This run uses the IHP SG13G2 PDK with a modified .lib file. The gates' delay, capacitance and power values were changed, so the results differ from those of the original IHP SG13G2. The other PDK files (.lef, .gds, wire RC) are unchanged.

## src/rtl/multicycle_control.sv

```systemverilog
// Moore control FSM for the multicycle MIPS datapath: sequences the shared memory and ALU,
// stalls on the memory-ready handshake and counts retired instructions.
module multicycle_control #(
    parameter int CNT_W = 32
) (
    input  logic             clk,
    input  logic             reset,
    input  logic [5:0]       opcode,
    input  logic             mem_ready,
    output logic             PCWrite,
    output logic             PCWriteCond,
    output logic             IorD,
    output logic             MemRead,
    output logic             MemWrite,
    output logic             MemtoReg,
    output logic             IRWrite,
    output logic [1:0]       PCSource,
    output logic [1:0]       ALUOp,
    output logic             ALUSrcA,
    output logic [1:0]       ALUSrcB,
    output logic             RegWrite,
    output logic             RegDst,
    output logic [3:0]       state,
    output logic             instr_done,
    output logic             illegal_op,
    output logic [CNT_W-1:0] instr_count
);

    typedef enum logic [3:0] {
        ST_FETCH   = 4'd0,
        ST_DECODE  = 4'd1,
        ST_MEMADR  = 4'd2,
        ST_MEMRD   = 4'd3,
        ST_MEMWB   = 4'd4,
        ST_MEMWR   = 4'd5,
        ST_EXEC    = 4'd6,
        ST_RTYPEWB = 4'd7,
        ST_BRANCH  = 4'd8,
        ST_JUMP    = 4'd9,
        ST_ADDIEX  = 4'd10,
        ST_ADDIWB  = 4'd11
    } state_t;

    localparam logic [5:0] OP_RTYPE = 6'b000000;
    localparam logic [5:0] OP_LW    = 6'b100011;
    localparam logic [5:0] OP_SW    = 6'b101011;
    localparam logic [5:0] OP_BEQ   = 6'b000100;
    localparam logic [5:0] OP_J     = 6'b000010;
    localparam logic [5:0] OP_ADDI  = 6'b001000;

    state_t           r_state;
    state_t           w_next_state;
    logic [CNT_W-1:0] r_instr_count;

    logic       w_pc_write;
    logic       w_pc_write_cond;
    logic       w_iord;
    logic       w_mem_read;
    logic       w_mem_write;
    logic       w_mem_to_reg;
    logic       w_ir_write;
    logic [1:0] w_pc_source;
    logic [1:0] w_alu_op;
    logic       w_alu_src_a;
    logic [1:0] w_alu_src_b;
    logic       w_reg_write;
    logic       w_reg_dst;
    logic       w_instr_done;
    logic       w_illegal_op;

    // State register
    always_ff @(posedge clk) begin
        if (reset) begin
            r_state <= ST_FETCH;
        end else begin
            r_state <= w_next_state;
        end
    end

    // Retired-instruction counter, wraps at 2^CNT_W
    always_ff @(posedge clk) begin
        if (reset) begin
            r_instr_count <= {CNT_W{1'b0}};
        end else if (w_instr_done) begin
            r_instr_count <= r_instr_count + {{(CNT_W-1){1'b0}}, 1'b1};
        end else begin
            r_instr_count <= r_instr_count;
        end
    end

    // Next-state logic
    always_comb begin
        w_next_state = ST_FETCH;
        w_illegal_op = 1'b0;
        case (r_state)
            ST_FETCH: begin
                if (mem_ready) begin
                    w_next_state = ST_DECODE;
                end else begin
                    w_next_state = ST_FETCH;
                end
            end
            ST_DECODE: begin
                case (opcode)
                    OP_RTYPE:     w_next_state = ST_EXEC;
                    OP_LW, OP_SW: w_next_state = ST_MEMADR;
                    OP_BEQ:       w_next_state = ST_BRANCH;
                    OP_J:         w_next_state = ST_JUMP;
                    OP_ADDI:      w_next_state = ST_ADDIEX;
                    default: begin
                        w_next_state = ST_FETCH;
                        w_illegal_op = 1'b1;
                    end
                endcase
            end
            ST_MEMADR: begin
                if (opcode == OP_SW) begin
                    w_next_state = ST_MEMWR;
                end else begin
                    w_next_state = ST_MEMRD;
                end
            end
            ST_MEMRD: begin
                if (mem_ready) begin
                    w_next_state = ST_MEMWB;
                end else begin
                    w_next_state = ST_MEMRD;
                end
            end
            ST_MEMWR: begin
                if (mem_ready) begin
                    w_next_state = ST_FETCH;
                end else begin
                    w_next_state = ST_MEMWR;
                end
            end
            ST_EXEC:   w_next_state = ST_RTYPEWB;
            ST_ADDIEX: w_next_state = ST_ADDIWB;
            default:   w_next_state = ST_FETCH;
        endcase
    end

    // Control decode: depends on state only, apart from the FETCH handshake terms
    always_comb begin
        w_pc_write      = 1'b0;
        w_pc_write_cond = 1'b0;
        w_iord          = 1'b0;
        w_mem_read      = 1'b0;
        w_mem_write     = 1'b0;
        w_mem_to_reg    = 1'b0;
        w_ir_write      = 1'b0;
        w_pc_source     = 2'b00;
        w_alu_op        = 2'b00;
        w_alu_src_a     = 1'b0;
        w_alu_src_b     = 2'b00;
        w_reg_write     = 1'b0;
        w_reg_dst       = 1'b0;
        w_instr_done    = 1'b0;
        case (r_state)
            ST_FETCH: begin
                w_mem_read  = 1'b1;
                w_alu_src_b = 2'b01;
                w_ir_write  = mem_ready;
                w_pc_write  = mem_ready;
            end
            ST_DECODE: begin
                w_alu_src_b = 2'b11;
            end
            ST_MEMADR, ST_ADDIEX: begin
                w_alu_src_a = 1'b1;
                w_alu_src_b = 2'b10;
            end
            ST_MEMRD: begin
                w_mem_read = 1'b1;
                w_iord     = 1'b1;
            end
            ST_MEMWB: begin
                w_reg_write  = 1'b1;
                w_mem_to_reg = 1'b1;
                w_instr_done = 1'b1;
            end
            ST_MEMWR: begin
                w_mem_write  = 1'b1;
                w_iord       = 1'b1;
                w_instr_done = mem_ready;
            end
            ST_EXEC: begin
                w_alu_src_a = 1'b1;
                w_alu_op    = 2'b10;
            end
            ST_RTYPEWB: begin
                w_reg_write  = 1'b1;
                w_reg_dst    = 1'b1;
                w_instr_done = 1'b1;
            end
            ST_BRANCH: begin
                w_alu_src_a     = 1'b1;
                w_alu_op        = 2'b01;
                w_pc_write_cond = 1'b1;
                w_pc_source     = 2'b01;
                w_instr_done    = 1'b1;
            end
            ST_JUMP: begin
                w_pc_write   = 1'b1;
                w_pc_source  = 2'b10;
                w_instr_done = 1'b1;
            end
            ST_ADDIWB: begin
                w_reg_write  = 1'b1;
                w_instr_done = 1'b1;
            end
            default: begin
                w_instr_done = 1'b0;
            end
        endcase
    end

    // Reset forces every output low so no write enable can fire in the reset cycle
    assign PCWrite     = w_pc_write      & ~reset;
    assign PCWriteCond = w_pc_write_cond & ~reset;
    assign IorD        = w_iord          & ~reset;
    assign MemRead     = w_mem_read      & ~reset;
    assign MemWrite    = w_mem_write     & ~reset;
    assign MemtoReg    = w_mem_to_reg    & ~reset;
    assign IRWrite     = w_ir_write      & ~reset;
    assign PCSource    = reset ? 2'b00 : w_pc_source;
    assign ALUOp       = reset ? 2'b00 : w_alu_op;
    assign ALUSrcA     = w_alu_src_a     & ~reset;
    assign ALUSrcB     = reset ? 2'b00 : w_alu_src_b;
    assign RegWrite    = w_reg_write     & ~reset;
    assign RegDst      = w_reg_dst       & ~reset;
    assign state       = reset ? 4'd0 : r_state;
    assign instr_done  = w_instr_done    & ~reset;
    assign illegal_op  = w_illegal_op    & ~reset;
    assign instr_count = reset ? {CNT_W{1'b0}} : r_instr_count;

endmodule
```

## config.mk

```make
export PLATFORM = ihp-sg13g2
export DESIGN_NAME = multicycle_control
export DESIGN_NICKNAME = d
export VERILOG_FILES = /design/src/rtl/multicycle_control.sv
export SDC_FILE = /design/constraint.sdc
export NUM_CORES = 1
export LEC_CHECK = 0
export BUFFER_PORTS_ARGS = -buffer_cell sg13g2_buf_2
export CORE_AREA = 20 20 123 115
export CTS_BUF_LIST = sg13g2_buf_8
export CTS_CLUSTER_DIAMETER = 60
export DETAILED_ROUTE_END_ITERATION = 7
export DIE_AREA = 0 0 143 135
export GPL_ROUTABILITY_DRIVEN = 0
export LIB_FILES = /design/modified/sg13g2_stdcell_typ_1p20V_25C.lib
export PLACE_DENSITY = 0.83
export SETUP_SLACK_MARGIN = 0.02
export SLEW_MARGIN = 5
export SYNTH_ARGS = -nofsm -noshare
export SYNTH_HDL_FRONTEND = slang
export SYNTH_SLANG_ARGS = --single-unit
```

## constraint.sdc

```tcl
create_clock -name clk -period 3.14 [get_ports clk]
set_clock_uncertainty 0.1 [all_clocks]
set_input_delay 0.314 -clock clk [delete_from_list [all_inputs] [get_ports clk]]
set_output_delay 0.314 -clock clk [all_outputs]
set_load 0.05 [all_outputs]
```

## ihp-sg13g2_excerpts/config.mk

```make
# Excerpt of ihp-sg13g2/config.mk
# The design's config.mk overrides what is set with ?=.
export DONT_USE_CELLS += \
sg13g2_lgcp_1 \
sg13g2_sighold \
sg13g2_slgcp_1 \
sg13g2_dfrbp_2
export MIN_ROUTING_LAYER    ?= Metal2
export MAX_ROUTING_LAYER    ?= Metal5
```

## ihp-sg13g2_excerpts/tech.lef

```lef
# Excerpt of ihp-sg13g2/lef/sg13g2_tech.lef
LAYER Metal2
  TYPE ROUTING ;
  DIRECTION VERTICAL ;
  PITCH 0.48 ;
  WIDTH 0.20 ;
END Metal2
LAYER Metal3
  TYPE ROUTING ;
  DIRECTION HORIZONTAL ;
  PITCH 0.42 ;
  WIDTH 0.20 ;
END Metal3
LAYER Metal4
  TYPE ROUTING ;
  DIRECTION VERTICAL ;
  PITCH 0.48 ;
  WIDTH 0.20 ;
END Metal4
LAYER Metal5
  TYPE ROUTING ;
  DIRECTION HORIZONTAL ;
  PITCH 0.42 ;
  WIDTH 0.20 ;
END Metal5
# Excerpt of ihp-sg13g2/lef/sg13g2_stdcell.lef
SITE CoreSite
  CLASS CORE ;
  SIZE 0.48 BY 3.78 ;
END CoreSite
```

## ihp-sg13g2_excerpts/setRC.tcl

```tcl
# Excerpt of ihp-sg13g2/setRC.tcl
# kohm/um and pF/um, for estimates until the routed wires are extracted.
set_layer_rc -layer Metal2 -resistance 2.53519E-03 -capacitance 1.69121E-04
set_layer_rc -layer Metal3 -resistance 1.54329E-03 -capacitance 1.82832E-04
set_layer_rc -layer Metal4 -resistance 6.31424E-04 -capacitance 1.66454E-04
set_layer_rc -layer Metal5 -resistance 6.84051E-04 -capacitance 8.57431E-05
set_wire_rc -signal -resistance 2.07259E-03 -capacitance 1.73072E-04
set_wire_rc -clock -resistance 2.48603E-03 -capacitance 1.44812E-04
```

## ihp-sg13g2_excerpts/modified/cells.lib

```liberty
/* modified .lib: these are not the original PDK's values */
/* An excerpt, not the whole library; the values are the modified ones that the flow read. It holds,
   for a selection of cell families, the type with the most instances after synthesis of run 1. Some
   cells of the worst setup path after layout of run 1 are included. Delay tables are given for some
   arcs of that path, cut to the rows and columns near its slews and loads. Further tables are
   examples, with their first few index points only. Everything else is left out. */
/* /design/modified/sg13g2_stdcell_typ_1p20V_25C.lib (modified) */
library (sg13g2_stdcell_typ_1p20V_25C) {
  delay_model : table_lookup;
  capacitive_load_unit (1,pf);
  leakage_power_unit : "1pW";
  time_unit : "1ns";
  voltage_unit : "1V";
  nom_voltage : 1.2;
  power_lut_template (POWER_7x7ds1) {
    variable_1 : input_transition_time;
    variable_2 : total_output_net_capacitance;
  }
  lu_table_template (TIMING_DELAY_7x7ds1) {
    variable_1 : input_net_transition;
    variable_2 : total_output_net_capacitance;
  }
  power_lut_template (passive_POWER_7x1ds1) {
    variable_1 : input_transition_time;
  }
  cell (sg13g2_a21oi_1) {
    area : 9.072;
    cell_leakage_power : 92.7264;
    pin (Y) {
      direction : "output";
      function : "!((A1*A2)+B1)";
      timing () {
        related_pin : "A1";
        timing_sense : negative_unate;
        timing_type : combinational;
        cell_rise (TIMING_DELAY_7x7ds1) {
          index_1 ("0.0186, 0.0966");
          index_2 ("0.001, 0.0234, 0.039");
          values ( \
            "0.0652052, 0.248397, 0.373543", \
            "0.10098, 0.293515, 0.41925" \
          );
        }
      }
    }
    pin (A1) {
      direction : "input";
      capacitance : 0.00295364;
    }
    pin (A2) {
      direction : "input";
      capacitance : 0.0029885;
    }
    pin (B1) {
      direction : "input";
      capacitance : 0.00282072;
    }
  }
  cell (sg13g2_and2_1) {
    area : 9.072;
    cell_leakage_power : 101.831;
    pin (X) {
      direction : "output";
      function : "(A*B)";
      timing () {
        related_pin : "A";
        timing_sense : positive_unate;
        timing_type : combinational;
        cell_rise (TIMING_DELAY_7x7ds1) {
          index_1 ("0.0186, 0.0966");
          index_2 ("0.001, 0.0234, 0.039");
          values ( \
            "0.0477342, 0.097259, 0.128725", \
            "0.0709108, 0.121136, 0.152548" \
          );
        }
      }
    }
    pin (A) {
      direction : "input";
      capacitance : 0.00221203;
    }
    pin (B) {
      direction : "input";
      capacitance : 0.00220642;
    }
  }
  cell (sg13g2_buf_1) {
    area : 7.2576;
    cell_leakage_power : 113.627;
    pin (X) {
      direction : "output";
      function : "A";
      timing () {
        related_pin : "A";
        timing_sense : positive_unate;
        timing_type : combinational;
        cell_rise (TIMING_DELAY_7x7ds1) {
          index_1 ("0.0186, 0.0966, 0.174");
          index_2 ("0.0234, 0.039, 0.0648");
          values ( \
            "0.108396, 0.149358, 0.21697", \
            "0.140274, 0.181302, 0.248809", \
            "0.160532, 0.201482, 0.269102" \
          );
        }
      }
    }
    pin (A) {
      direction : "input";
      capacitance : 0.00217285;
    }
  }
  cell (sg13g2_buf_2) {
    area : 9.072;
    pin (X) {
      direction : "output";
      function : "A";
      timing () {
        related_pin : "A";
        timing_sense : positive_unate;
        timing_type : combinational;
        cell_rise (TIMING_DELAY_7x7ds1) {
          index_1 ("0.0186, 0.0966, 0.174");
          index_2 ("0.001, 0.0468");
          values ( \
            "0.0527042, 0.11863", \
            "0.0878979, 0.15484", \
            "0.110669, 0.179003" \
          );
        }
        cell_fall (TIMING_DELAY_7x7ds1) {
          index_1 ("0.0186, 0.0966, 0.174");
          index_2 ("0.001, 0.0468, 0.078");
          values ( \
            "0.0573848, 0.115214, 0.148244", \
            "0.091489, 0.15054, 0.18365", \
            "0.113911, 0.174753, 0.208006" \
          );
        }
      }
    }
    pin (A) {
      direction : "input";
      capacitance : 0.00251449;
    }
  }
  cell (sg13g2_dfrbpq_1) {
    area : 48.9888;
    cell_leakage_power : 296.099;
    pin (Q) {
      direction : "output";
      function : "IQ";
      timing () {
        related_pin : "CLK";
        timing_sense : non_unate;
        timing_type : rising_edge;
        cell_rise (TIMING_DELAY_7x7ds1) {
          index_1 ("0.0186, 0.0966, 0.174");
          index_2 ("0.001, 0.0234");
          values ( \
            "0.134428, 0.190538", \
            "0.166739, 0.223344", \
            "0.188815, 0.245315" \
          );
        }
      }
    }
    pin (CLK) {
      direction : "input";
      capacitance : 0.00229883;
      internal_power () {
        rise_power (passive_POWER_7x1ds1) {
          index_1 ("0.0186, 0.0966");
          values ( \
            "0.0122619, 0.0118332" \
          );
        }
      }
    }
    pin (D) {
      direction : "input";
      capacitance : 0.00117828;
    }
    pin (RESET_B) {
      direction : "input";
      capacitance : 0.00422193;
    }
    ff (IQ,IQN) {
      clear : "RESET_B'";
      clocked_on : "CLK";
      next_state : "D";
    }
  }
  cell (sg13g2_inv_1) {
    area : 5.4432;
    cell_leakage_power : 30.8716;
    pin (Y) {
      direction : "output";
      function : "!(A)";
      timing () {
        related_pin : "A";
        timing_sense : negative_unate;
        timing_type : combinational;
        cell_rise (TIMING_DELAY_7x7ds1) {
          index_1 ("0.0186, 0.0966");
          index_2 ("0.001, 0.0234, 0.039");
          values ( \
            "0.0263228, 0.108668, 0.164015", \
            "0.0509868, 0.163045, 0.220598" \
          );
        }
      }
    }
    pin (A) {
      direction : "input";
      capacitance : 0.00220794;
    }
  }
  cell (sg13g2_mux2_1) {
    area : 18.144;
    cell_leakage_power : 135.486;
    pin (X) {
      direction : "output";
      function : "(!S*A0)+(S*A1)";
      timing () {
        related_pin : "A0";
        timing_sense : positive_unate;
        timing_type : combinational;
        cell_rise (TIMING_DELAY_7x7ds1) {
          index_1 ("0.0186, 0.0966");
          index_2 ("0.001, 0.0234, 0.039");
          values ( \
            "0.0824283, 0.156109, 0.202423", \
            "0.119481, 0.193509, 0.239924" \
          );
        }
      }
    }
    pin (A0) {
      direction : "input";
      capacitance : 0.00278055;
    }
    pin (A1) {
      direction : "input";
      capacitance : 0.00288461;
    }
    pin (S) {
      direction : "input";
      capacitance : 0.00505031;
    }
  }
  cell (sg13g2_nand4_1) {
    area : 10.8864;
    cell_leakage_power : 54.0274;
    pin (Y) {
      direction : "output";
      function : "!(A*B*C*D)";
      timing () {
        related_pin : "A";
        timing_sense : negative_unate;
        timing_type : combinational;
        cell_rise (TIMING_DELAY_7x7ds1) {
          index_1 ("0.0186, 0.0966");
          index_2 ("0.001, 0.0234, 0.039");
          values ( \
            "0.0201683, 0.0671568, 0.0991519", \
            "0.0388687, 0.0991585, 0.13212" \
          );
        }
      }
    }
    pin (A) {
      direction : "input";
      capacitance : 0.00238295;
    }
    pin (B) {
      direction : "input";
      capacitance : 0.00249858;
    }
    pin (C) {
      direction : "input";
      capacitance : 0.00251413;
    }
    pin (D) {
      direction : "input";
      capacitance : 0.00248945;
    }
  }
  cell (sg13g2_nor2_1) {
    area : 7.2576;
    cell_leakage_power : 39.8033;
    pin (Y) {
      direction : "output";
      function : "!(A+B)";
      internal_power () {
        related_pin : "B";
        rise_power (POWER_7x7ds1) {
          index_1 ("0.0186, 0.0966");
          index_2 ("0.001, 0.0234");
          values ( \
            "0.0041223, 0.00489333", \
            "0.00396835, 0.00442589" \
          );
        }
      }
    }
    pin (A) {
      direction : "input";
      capacitance : 0.00346638;
    }
    pin (B) {
      direction : "input";
      capacitance : 0.00332773;
    }
  }
  cell (sg13g2_nor2b_1) {
    area : 9.072;
    pin (Y) {
      direction : "output";
      function : "!(A+!B_N)";
      timing () {
        related_pin : "A";
        timing_sense : negative_unate;
        timing_type : combinational;
        cell_fall (TIMING_DELAY_7x7ds1) {
          index_1 ("0.0966, 0.174, 0.3294");
          index_2 ("0.001, 0.0234");
          values ( \
            "0.0314478, 0.0874452", \
            "0.0397713, 0.11253", \
            "0.0501943, 0.150051" \
          );
        }
      }
    }
    pin (A) {
      direction : "input";
      capacitance : 0.00333277;
    }
    pin (B_N) {
      direction : "input";
      capacitance : 0.00258316;
    }
  }
  cell (sg13g2_o21ai_1) {
    area : 9.072;
    cell_leakage_power : 101.312;
    pin (Y) {
      direction : "output";
      function : "!((A1+A2)*B1)";
      timing () {
        related_pin : "A1";
        timing_sense : negative_unate;
        timing_type : combinational;
        cell_rise (TIMING_DELAY_7x7ds1) {
          index_1 ("0.0186, 0.0966, 0.174");
          index_2 ("0.001, 0.0234, 0.039");
          values ( \
            "0.0561469, 0.187847, 0.278027", \
            "0.0800926, 0.215067, 0.305484", \
            "0.0956626, 0.238363, 0.329111" \
          );
        }
      }
    }
    pin (A1) {
      direction : "input";
      capacitance : 0.0034727;
    }
    pin (A2) {
      direction : "input";
      capacitance : 0.00344082;
    }
    pin (B1) {
      direction : "input";
      capacitance : 0.00330592;
    }
  }
  cell (sg13g2_or3_1) {
    area : 12.7008;
    cell_leakage_power : 98.7576;
    pin (X) {
      direction : "output";
      function : "(A+B+C)";
      timing () {
        related_pin : "A";
        timing_sense : positive_unate;
        timing_type : combinational;
        cell_rise (TIMING_DELAY_7x7ds1) {
          index_1 ("0.0186, 0.0966, 0.174");
          index_2 ("0.001, 0.0234");
          values ( \
            "0.0529362, 0.108402", \
            "0.0864624, 0.142251", \
            "0.109256, 0.16594" \
          );
        }
      }
    }
    pin (A) {
      direction : "input";
      capacitance : 0.0025164;
    }
    pin (B) {
      direction : "input";
      capacitance : 0.0024518;
    }
    pin (C) {
      direction : "input";
      capacitance : 0.00233099;
    }
  }
  cell (sg13g2_tiehi) {
    area : 7.2576;
    cell_leakage_power : 49.3562;
    pin (L_HI) {
      direction : "output";
      function : "1";
    }
  }
  cell (sg13g2_xor2_1) {
    area : 14.5152;
    cell_leakage_power : 181.121;
    pin (X) {
      direction : "output";
      function : "(A^B)";
      timing () {
        related_pin : "A";
        timing_sense : non_unate;
        timing_type : combinational;
        cell_rise (TIMING_DELAY_7x7ds1) {
          index_1 ("0.0186, 0.0966, 0.174");
          index_2 ("0.001, 0.0234, 0.039");
          values ( \
            "0.0640116, 0.207827, 0.306326", \
            "0.0952002, 0.243906, 0.342725", \
            "0.114287, 0.274277, 0.373923" \
          );
        }
      }
      internal_power () {
        related_pin : "B";
        rise_power (POWER_7x7ds1) {
          index_1 ("0.0186, 0.0966");
          index_2 ("0.001, 0.0234, 0.039");
          values ( \
            "0.0104644, 0.00984779, 0.00952902", \
            "0.00943816, 0.00935641, 0.00915045" \
          );
        }
      }
    }
    pin (A) {
      direction : "input";
      capacitance : 0.00591763;
    }
    pin (B) {
      direction : "input";
      capacitance : 0.00528968;
    }
  }
}
```

Results with the modified .lib:
# ---- After elaboration in Yosys (flattened, before gate mapping)
# Cells that the tools add are included.
dict set report totals {
  reg_bits 36
  inputBits 9
}
dict set report op_classes {
  add_sub_neg 1
  n_eq_ne 16
  mux 27
  bitwise_logic 13
  n_reduce_logical 10
}
# cell n
set op_table {}
lappend op_table {{$add 32x1->32 const B} 1}
lappend op_table {{$mux 32} 1}
lappend op_table {{$pmux 4 s7} 1}
lappend op_table {{$pmux 4 s5} 1}
lappend op_table {{$eq 4x3->1 const B} 4}
lappend op_table {{$eq 4x4->1 const B} 4}
lappend op_table {{$and 1x1->1} 12}
lappend op_table {{$eq 6x6->1 const B} 2}
lappend op_table {{$mux 1} 12}
lappend op_table {{$mux 3} 3}
lappend op_table {{$eq 4x2->1 const B} 2}
lappend op_table {{$pmux 2 s2} 2}
lappend op_table {{$reduce_or 2->1} 4}
lappend op_table {{$eq 6x2->1 const B} 1}
lappend op_table {{$eq 6x3->1 const B} 1}
lappend op_table {{$eq 6x4->1 const B} 1}
lappend op_table {{$logic_not 6->1} 1}
lappend op_table {{$mux 2} 3}
lappend op_table {{$pmux 2 s3} 1}
lappend op_table {{$reduce_or 6->1} 1}
lappend op_table {{$reduce_or 5->1} 1}
lappend op_table {{$eq 4x1->1 const B} 1}
lappend op_table {{$logic_not 4->1} 1}
lappend op_table {{$mux 4} 1}
lappend op_table {{4 further kinds} 5}

# ---- Depth between registers and ports, before layout
# Gate-level depths: netlist of run 1.
dict set report depth {
  word_depth 5
  ltp_mapped 8
}

# ---- Least setup slack after synthesis of run 1
# No wires, ideal clock.
dict set report synth_timing {
  kind {input to output}
  from {input port reset}
  to {output port ALUOp[0]}
  arrival_ps 1290
  setup_slack_ps 1436
  stages 4
  n_path_buf 2
  path_cell_list {buf_1 nand2b_1 nor4_1 buf_1}
}
dict set report synth_via {
  elab_chain_len 1
}
# element line
set synth_rtl {}
lappend synth_rtl {{start, declared} 7} ;# input logic reset,
lappend synth_rtl {{$mux 2} 227} ;# assign ALUOp = reset ? 2'b00 : w_alu_op;
lappend synth_rtl {{end, declared} 18} ;# output logic [1:0] ALUOp,
# Every way passes these cells.

# ---- Worst setup path after layout of run 1
dict set report layout_timing {
  from {input port reset}
  to {output port instr_count[23]}
}
dict set report layout_via {
  elab_chain_len 1
}
# element line
set layout_rtl {}
lappend layout_rtl {{$mux 32} 235} ;# assign instr_count = reset ? {CNT_W{1'b0}} : r_instr_count;
lappend layout_rtl {{end, declared} 26} ;# output logic [CNT_W-1:0] instr_count
# Every way passes these cells.

# ---- Cells and area after synthesis of run 1, for the excerpt's cell types
# cell_type n area_um2
set synth_cell_usage {}
lappend synth_cell_usage {nor2_1 44 319.3}
lappend synth_cell_usage {dfrbpq_1 36 1763.6}
lappend synth_cell_usage {nor2b_1 30 272.2}
lappend synth_cell_usage {nand4_1 16 174.2}
lappend synth_cell_usage {a21oi_1 16 145.2}
lappend synth_cell_usage {buf_1 15 108.9}
lappend synth_cell_usage {xor2_1 14 203.2}
lappend synth_cell_usage {inv_1 13 70.8}
lappend synth_cell_usage {o21ai_1 12 108.9}
lappend synth_cell_usage {mux2_1 8 145.2}
lappend synth_cell_usage {and2_1 6 54.4}
lappend synth_cell_usage {or3_1 5 63.5}
lappend synth_cell_usage {buf_2 4 36.3}
lappend synth_cell_usage {tiehi 1 7.3}
lappend synth_cell_usage {{types not in the excerpt (18)} 89 937.9}
lappend synth_cell_usage {{all cells} 309 4410.7}

# ---- Worst setup path after layout of run 1, arc by arc
# Loads are pin plus wire capacitance. Wire resistance can move a delay away from a plain table lookup.
dict set report layout_path_start {
  kind {input to output}
  port_arrival_ns 0.3140
}
# cell_type arc edge_in_out input_wire_delay_ns input_transition_ns fanout load_pF cell_delay_ns
set layout_path_arcs {}
lappend layout_path_arcs {buf_2 A->X rise->rise 0.0000 0.0001 5 0.0234 0.0762}
lappend layout_path_arcs {buf_1 A->X rise->rise 0.0002 0.0532 6 0.0246 0.1257}
lappend layout_path_arcs {buf_1 A->X rise->rise 0.0001 0.1001 7 0.0306 0.1599}
lappend layout_path_arcs {buf_1 A->X rise->rise 0.0002 0.1226 7 0.0310 0.1669}
lappend layout_path_arcs {buf_1 A->X rise->rise 0.0001 0.1243 7 0.0272 0.1573}
lappend layout_path_arcs {nor2b_1 A->Y rise->fall 0.0004 0.1102 2 0.0094 0.0550}
lappend layout_path_arcs {buf_2 A->X fall->fall 0.0001 0.0380 1 0.0543 0.1312}
dict set report layout_path_end {
  arrival_ns 1.1883
  required_time_ns 2.7260
  setup_slack_ns 1.5377
}

Results with the modified .lib:
==> impl_metrics.yaml, run 1 <==
final_layout:
  fin_nets: 429
  num_antenna_cells: 0
  final_cell_mix: "62 x buf_2, 44 x nor2_1, 36 x dfrbpq_1, 36 x tiehi, 30 x nor2b_1"
  drive_gt1_frac: 0.178
  utilization: 0.584
  fillers: 532
  final_area_um2: 5450
  layout_commonest_cell: "buf_2"
  syn2layout_area_growth_pct: 23.4
worst_setup_path:
  crit_top_cell: "buf_1"
  crit_chain: "buf_2 > buf_1 > buf_1 > buf_1 > buf_1 > nor2b_1 > buf_2"
  arrival_ps: 1190
  criticalPathCategory: "in -> out"
  crit_required_ps: 2730
  cp_max_fo: 7
  reg2reg_depth: 6
  cp-start-kind: "input port"
  crit_path_max_incr_delay_ps: 170
  regToRegSetupSlack_ps: 1750
  cp_slowest_cell: "buf_1"
  crit_path_end_kind: "output pin"
timing:
  fmax_mhz: 624
  min_period_ps: 1600
  fin_crit_sh: 0.510
  drv_fanout: 0
  tns_ps: 0
  hold_viol_final: 0
  rsz0062_at_grt: "false"
  worst_slew_pin_slew_ps: 271
  maxSlewViolCount: 0
  maxSlewHeadroom: 0.892
  setup_viol: 0
floorplan:
  io_pins: 63
  design.core.area_um2: 9320
  die_w_um: 143
  taps: 0
  std_cell_rows: 24
  die_h_um: 135
  die-area_um2: 19300
  initial_core_util: 0.473
min_path:
  hold_class: "in -> reg"
  whs_path_depth: 2
power_and_ir_drop:
  p_leak_nw: 219
  p_per_area_nw_per_um2: 231
  ir_drop_mv: 2.33
  totalPowerFinal_w: 0.00126
cts:
  clockBufferDepth: 2
  clk_latency_ps: 160
  clk_pin_slew_ps: 20
  ctsHoldBuffers: 0
  cts_root_buf: "buf_8"
  cts_buffers: 9
  cts_repair_resize_count: 0
  cts.sinks: 36
  cts_tree: "done"
  htree_levels: 3
  cts_setup_buffers: 0
global_route:
  grtUsageTotal: 0.0673
  overflow: 0
  grt_pass1_wl_um: 14400
  grt_pass1_vias: 2263
  antenna_found_initial: 0
  grt_max_degree: 9
route:
  viasPerCell: 5.58
  drtAntennaViolNets: 0
  vias: 2356
  routed_wl_um: 9250
  dr.pass1.iters: 4
  drc_errors: 0
  wl_per_cell_um: 21.9
  first_iter_violations: 125
synth:
  ys_warn_count: 1
  synth_seq_cells: 36
  synth_area_um2: 4410
  avgSynthCellArea_um2: 14.3
  synthCells: 309
  yosysSeqAreaShare: 0.400
  synth_cell_types: 32
  synth_ff_type: "dfrbpq_1"
run:
  maxCapViolCount: 0
status:
  status: "finished, final reports clean"
placed_design:
  dp_hpwl_um: 7500
  placed_area_um2: 5210
  io_buffers: 62
-- state kept, by name, indices dropped and copies added (netlist names) --
signal,cells
r_instr_count,32
r_state,4
-- critical path, delay by kind of cell --
kind | cells | cell delay (ps)
buffers and inverters | 6 | 830
AND/OR/NAND/NOR | 1 | 60
-- synth_stat cells, types with 2 or more instances --
| cell type | instances | area share |
|---|---|---|
| nor2_1 | 44 | 0.072 |
| dfrbpq_1 | 36 | 0.40 |
| nor2b_1 | 30 | 0.062 |
| a21oi_1 | 16 | 0.033 |
| nand4_1 | 16 | 0.039 |
| nor3_1 | 16 | 0.033 |
| buf_1 | 15 | 0.025 |
| nand2_1 | 15 | 0.025 |
| nand3_1 | 14 | 0.029 |
| xor2_1 | 14 | 0.046 |
| inv_1 | 13 | 0.016 |
| o21ai_1 | 12 | 0.025 |
| nor4_1 | 10 | 0.025 |
| mux2_1 | 8 | 0.033 |
| and2_1 | 6 | 0.012 |
| a21o_1 | 5 | 0.014 |
| or3_1 | 5 | 0.014 |
| and3_1 | 4 | 0.012 |
| buf_2 | 4 | 0.0082 |
| or2_1 | 4 | 0.0082 |
| or4_1 | 4 | 0.013 |
| xnor2_1 | 4 | 0.013 |
| a22oi_1 | 3 | 0.0074 |
| buf_4 | 2 | 0.0066 |
| nand2b_1 | 2 | 0.0041 |
-- path summary, 6_finish.rpt --
| check | start | end |
|---|---|---|
| max | reset | instr_count[23] |
| min | reset | r_instr_count[0]$_SDFFE_PP0P_ |
| min reg2reg | r_instr_count[23]$_SDFFE_PP0P_ | r_instr_count[23]$_SDFFE_PP0P_ |
| max reg2reg | r_instr_count[5]$_SDFFE_PP0P_ | r_instr_count[29]$_SDFFE_PP0P_ |
-- logic make-up (layout without fill, tap and decap cells) --
| group | Yosys count | in the layout | share of synthesized area |
|---|---|---|---|
| AND/OR/NAND/NOR | 174 | 174 | 0.363 |
| other | 1 | 36 | 0.00165 |
| AO/OA/AOI/OAI | 37 | 37 | 0.0827 |
| flip-flops | 36 | 36 | 0.400 |
| multiplexers | 8 | 8 | 0.0329 |
| buffers and inverters | 35 | 113 | 0.0609 |
| XOR/XNOR | 18 | 18 | 0.0592 |
-- final cells by class --
class	instances	area [µm²]	area share
tie	36	261	0.0480
sequential	36	1760	0.324
timing repair buffer	87	744	0.137
multi-input combinational	237	2370	0.436
clock inverter	4	21.8	0.00400
clock buffer	9	212	0.0390
inverter	13	70.8	0.0130
-- per-stage QoR --
| stage | instances | setup slack, ps | hold WS (ps) |
|---|---|---|---|
| 6_report | 422 | 1540 | 195 |
| 5_1_grt | 422 | 1460 | 184 |
| 4_1_cts | 422 | 1540 | 187 |
| 3_5_place_dp | 409 | 1530 | 196 |
| 3_3_place_gp | 409 | 1590 | 186 |
| 2_1_floorplan | 344 | 1440 | 169 |
-- metal layers --
metal,vias to the layer above,routed length (µm),track usage
Metal2,1016,5200,0.180
Metal5,-,0,0
Metal1,1278,-,-
Metal3,62,3730,0.0985
Metal4,0,322,0
-- report_power, final --
part,switching [W],internal (W),total (W)
clock network,0.000116,0.000382,0.000499
logic,0.0000391,0.0000286,0.0000678
registers,0.00000102,0.000692,0.000693
total,0.000156,0.00110,0.00126
Note: power is estimated with default switching activity, not from simulation.
==> run 2, diff against run 1 <==
clock period = 1.67 ns   (was 3.14 ns; I/O delays follow)
Results with the modified .lib:
==> run 2 against run 1 <==
Power grew 89%. Global-route usage grew 0.090 points. First-iteration DRC count grew 42%. Critical path type is now reg -> out. Worst hold slack gained 1.8 ps. Routed wire length up 0.57%. Combinational power is 90% higher. Cell count is the same. Utilization is the same. Highest routed layer unchanged.
==> impl_metrics.yaml, run 2 (synthesis results as in run 1) <==
route:
  dr_wl_metal3_um: 3810
  drc_errors: 0
  dr.pass1.iters: 4
  vias: 2385
  wl_metal4_um: 245
  viasPerCell: 5.65
  drtAntennaViolNets: 0
  routed.top_layer: "Metal4"
  wirelength_metal2_um: 5250
  first_iter_violations: 178
  wl_per_cell_um: 22.0
  routed_wl_um: 9310
power_and_ir_drop:
  p_per_area_nw_per_um2: 437
  totalPowerFinal_w: 0.00238
  ir_drop_mv: 5.49
  comb_power_share: 0.054
  p_sw_frac: 0.128
  power_frac_seq: 0.548
  p_sw_w: 0.000303
  p_leak_nw: 216
  clkPwrFrac: 0.398
  p_int_w: 0.00207
final_layout:
  largest-register: "r_instr_count"
  fin_nets: 429
  reg_top3: "r_instr_count x32, r_state x4"
  largest_register_ffs: 32
  syn2layout_area_growth_pct: 23.4
  drive_gt1_frac: 0.178
  final_cell_mix: "62 x buf_2, 44 x nor2_1, 36 x dfrbpq_1, 36 x tiehi, 30 x nor2b_1"
  instances_no_fill: 422
  layout_commonest_cell: "buf_2"
  num_antenna_cells: 0
worst_setup_path:
  r2r_end: "r_instr_count[29]$_SDFFE_PP0P_"
  cp_max_fo: 8
  regToRegSetupSlack_ps: 270
  crit_path_max_incr_delay_ps: 200
  criticalPathCategory: "reg -> out"
  critPathCapture: "RegWrite"
  cp-start-kind: "flop"
  crit_required_ps: 1400
  crit_chain: "buf_1 > buf_1 > xor2_1 > nand3_1 > a21oi_1 > buf_2"
  crit_start: "r_state[2]$_SDFF_PP0_"
  crit_path_end_kind: "output pin"
  rr_startpoint: "r_instr_count[1]$_SDFFE_PP0P_"
  reg2reg_depth: 6
  arrival_ps: 1240
  cp_slowest_cell: "dfrbpq_1"
  crit_top_cell: "buf_1"
timing:
  drv_fanout: 0
  hold_slack_ps: 197
  min_period_ps: 1510
  worst_slew_pin_slew_ps: 280
  tns_ps: 0
  setup_viol: 0
  fmax_mhz: 661
  fin_crit_sh: 0.905
  hold_viol_final: 0
  maxSlewViolCount: 0
  maxSlewHeadroom: 0.889
  setup_ws_ps: 158
  rsz0062_at_grt: "false"
global_route:
  grt_pass1_wl_um: 14600
  grtUsageTotal: 0.0682
  overflow: 0
  grt_max_degree: 9
  antenna_found_initial: 0
  grt_pass1_vias: 2368
cts:
  clk_pin_slew_ps: 20
  cts_tree: "done"
  ctsHoldBuffers: 0
  cts.sinks: 36
  cts_setup_buffers: 0
  clk_latency_ps: 160
  htree_levels: 3
  cts_root_buf: "buf_8"
  cts_repair_resize_count: 0
  clockBufferDepth: 2
  cts_buffers: 9
floorplan:
  std_cell_rows: 24
  die-area_um2: 19300
  design.core.area_um2: 9320
  initial_core_util: 0.473
  die_h_um: 135
  io_pins: 63
  taps: 0
  die_w_um: 143
min_path:
  hold_class: "reg -> reg"
placed_design:
  dp_hpwl_um: 7530
  io_buffers: 62
  dpl_worst_slack_ps: 275
  dp.cells: 409
run:
  maxCapViolCount: 0
status:
  status: "finished, final reports clean"
[run 2: cell counts in the layout (fill, tap and decap cells not counted)]
No cell type changed its count.
[run 2: critical path, delay by kind of cell (launching register included)]
kind,cells,cell delay (ps)
xor gates and xnor gates,1,170
DFF,1,200
buffers and inverters,3,530
AOI/OAI and AO/OA,1,110
and+or+nand+nor,1,70
[run 2: area by class of cell]
cell class / instances / area, µm²
fill: 546 / 3870
tie: 36 / 261
timing repair buffer: 87 / 744
sequential: 36 / 1760
multi-input combinational: 237 / 2370
clock buffer: 9 / 212
inverter: 13 / 70.8
clock inverter: 4 / 21.8
[run 2: metal layers]
layer / vias up / global-route usage
Metal1: 1275 / -
Metal2: 1062 / 0.178
Metal3: 48 / 0.102
Metal4: 0 / 0.00122
Metal5: - / 0
[run 2: power groups by stage]
stage / Sequential [W] / Combinational, W / Clock (W)
floorplan: 0.00131 / 0.0000856 / 0
global route: 0.00130 / 0.000139 / 0.000999
CTS: 0.00130 / 0.000127 / 0.000965
detailed placement: 0.00131 / 0.000127 / 0
global placement: 0.00131 / 0.000125 / 0
finish: 0.00130 / 0.000129 / 0.000947
[run 2: how the worst min path moves through the flow]
stage / start / end / slack, ps / depth (start not counted)
6_report: r_instr_count[22]$_SDFFE_PP0P_ / r_instr_count[22]$_SDFFE_PP0P_ / 200 / 2
5_1_grt: r_instr_count[22]$_SDFFE_PP0P_ / r_instr_count[22]$_SDFFE_PP0P_ / 220 / 2
4_1_cts: r_instr_count[22]$_SDFFE_PP0P_ / r_instr_count[22]$_SDFFE_PP0P_ / 200 / 2
3_5_place_dp: r_instr_count[22]$_SDFFE_PP0P_ / r_instr_count[22]$_SDFFE_PP0P_ / 190 / 2
3_3_place_gp: r_instr_count[23]$_SDFFE_PP0P_ / r_instr_count[23]$_SDFFE_PP0P_ / 180 / 2
2_1_floorplan: r_instr_count[23]$_SDFFE_PP0P_ / r_instr_count[23]$_SDFFE_PP0P_ / 170 / 2
[run 2: through the flow]
step / utilization / instance area, µm²
after global routing: 0.584 / 5450
final: 0.584 / 5450
after global placement: 0.559 / 5210
after CTS: 0.584 / 5450
after detailed placement: 0.559 / 5210
after floorplan: - / 4660
==> run 3, diff against run 2 <==
PLACE_DENSITY = 0.75   (was 0.83)
Results with the modified .lib:
==> run 3 against run 2 <==
Setup slack improved by 26 ps. Power decreased by 0.67%. Sequential share of layout area decreased by 0.097 points. Critical endpoint unchanged. Largest cell class unchanged.
==> impl_metrics.yaml, run 3 (synthesis results as in run 1) <==
cts:
  cts_setup_buffers: 0
  cts_buffers: 9
  clockBufferDepth: 2
  cts.sinks: 36
  cts_root_buf: "buf_8"
  cts_repair_resize_count: 0
  clk_pin_slew_ps: 20
  clk_latency_ps: 150
  htree_levels: 3
  ctsHoldBuffers: 0
  cts_tree: "done"
floorplan:
  die_h_um: 135
  std_cell_rows: 24
  design.core.area_um2: 9320
  taps: 0
  initial_core_util: 0.473
  io_pins: 63
  die_w_um: 143
  die-area_um2: 19300
run:
  maxCapViolCount: 0
timing:
  rsz0062_at_grt: "false"
  setup_viol: 0
  drv_fanout: 0
  fin_crit_sh: 0.890
  setup_ws_ps: 184
  tns_ps: 0
  hold_viol_final: 0
  maxSlewViolCount: 0
  maxSlewHeadroom: 0.896
  worst_slew_pin_slew_ps: 261
  fmax_mhz: 673
  min_period_ps: 1490
worst_setup_path:
  regToRegSetupSlack_ps: 320
  arrival_ps: 1220
  r2r_end: "r_instr_count[30]$_SDFFE_PP0P_"
  crit_start: "r_state[2]$_SDFF_PP0_"
  cp-start-kind: "flop"
  crit_required_ps: 1400
  rr_startpoint: "r_instr_count[5]$_SDFFE_PP0P_"
  critPathCapture: "RegWrite"
  cp_max_fo: 8
  criticalPathCategory: "reg -> out"
  reg2reg_depth: 6
  crit_path_end_kind: "output pin"
route:
  wirelength_metal2_um: 4990
  routed_wl_um: 8850
  vias: 2322
  drc_errors: 0
  wl_metal4_um: 259
  viasPerCell: 5.48
  drtAntennaViolNets: 0
  wl_per_cell_um: 20.9
  dr_wl_metal3_um: 3580
  first_iter_violations: 176
  dr.pass1.iters: 4
final_layout:
  largest-register: "r_instr_count"
  instances_no_fill: 424
  syn2layout_area_growth_pct: 23.8
  num_antenna_cells: 0
  final_cell_mix: "63 x buf_2, 44 x nor2_1, 36 x dfrbpq_1, 36 x tiehi, 30 x nor2b_1"
  utilization: 0.586
  largest_register_ffs: 32
  reg_top3: "r_instr_count x32, r_state x4"
  fillers: 541
  fin_nets: 431
  final_area_um2: 5460
  layout_commonest_cell: "buf_2"
  drive_gt1_frac: 0.179
placed_design:
  io_buffers: 62
  dp_hpwl_um: 7240
  dp.cells: 411
  dpl_worst_slack_ps: 326
  placed_area_um2: 5230
power_and_ir_drop:
  p_leak_nw: 216
  ir_drop_mv: 5.97
  p_per_area_nw_per_um2: 433
global_route:
  grt_pass1_wl_um: 13700
  grt_max_degree: 9
  overflow: 0
  grtUsageTotal: 0.0630
  antenna_found_initial: 0
  grt_pass1_vias: 2227
status:
  status: "finished, final reports clean"
min_path:
  hold_class: "reg -> reg"
[run 3: metal layers]
| layer | global-route usage | part of all wire |
|---|---|---|
| Metal2 | 0.167 | 0.56 |
| Metal3 | 0.0938 | 0.40 |
| Metal4 | 0 | 0.029 |
| Metal5 | 0 | 0.0025 |
[run 3: power by group]
group	switching (W)	total (W)	internal (W)
combinational	0.0000735	0.000128	0.0000544
sequential	0.00000156	0.00130	0.00130
clock	0.000213	0.000932	0.000719
total	0.000288	0.00236	0.00207
[run 3: worst min-delay path by stage]
stage,start,to,slack (ps),depth (start not counted)
after floorplan,r_instr_count[23]$_SDFFE_PP0P_,r_instr_count[23]$_SDFFE_PP0P_,170,2
after CTS,r_instr_count[23]$_SDFFE_PP0P_,r_instr_count[23]$_SDFFE_PP0P_,200,2
after detailed placement,r_instr_count[23]$_SDFFE_PP0P_,r_instr_count[23]$_SDFFE_PP0P_,190,2
after global routing,r_instr_count[22]$_SDFFE_PP0P_,r_instr_count[22]$_SDFFE_PP0P_,210,2
final,r_instr_count[23]$_SDFFE_PP0P_,r_instr_count[23]$_SDFFE_PP0P_,200,2
after global placement,r_instr_count[23]$_SDFFE_PP0P_,r_instr_count[23]$_SDFFE_PP0P_,190,2
[run 3: metrics by stage]
step / hold slack (ps) / total power [W]
global placement: 186 / 0.00144
floorplan: 169 / 0.00140
CTS: 197 / 0.00238
global route: 212 / 0.00242
finish: 195 / 0.00236
detailed placement: 192 / 0.00144
[run 3: area by class of cell]
class	count	area (µm²)	share of cell area
Timing Repair Buffer	89	760	0.139
Clock buffer	9	212	0.0389
Multi-Input combinational cell	237	2370	0.434
Clock inverter	4	21.8	0.00399
Tie cell	36	261	0.0478
Inverter	13	70.8	0.0130
Sequential cell	36	1760	0.323
[run 3: worst max-delay path: stages (launching register included)]
cell      delay (ps)
dfrbpq_1         220
buf_1            160
buf_1            170
xor2_1           150
nand3_1           80
a21oi_1          120
buf_2            170
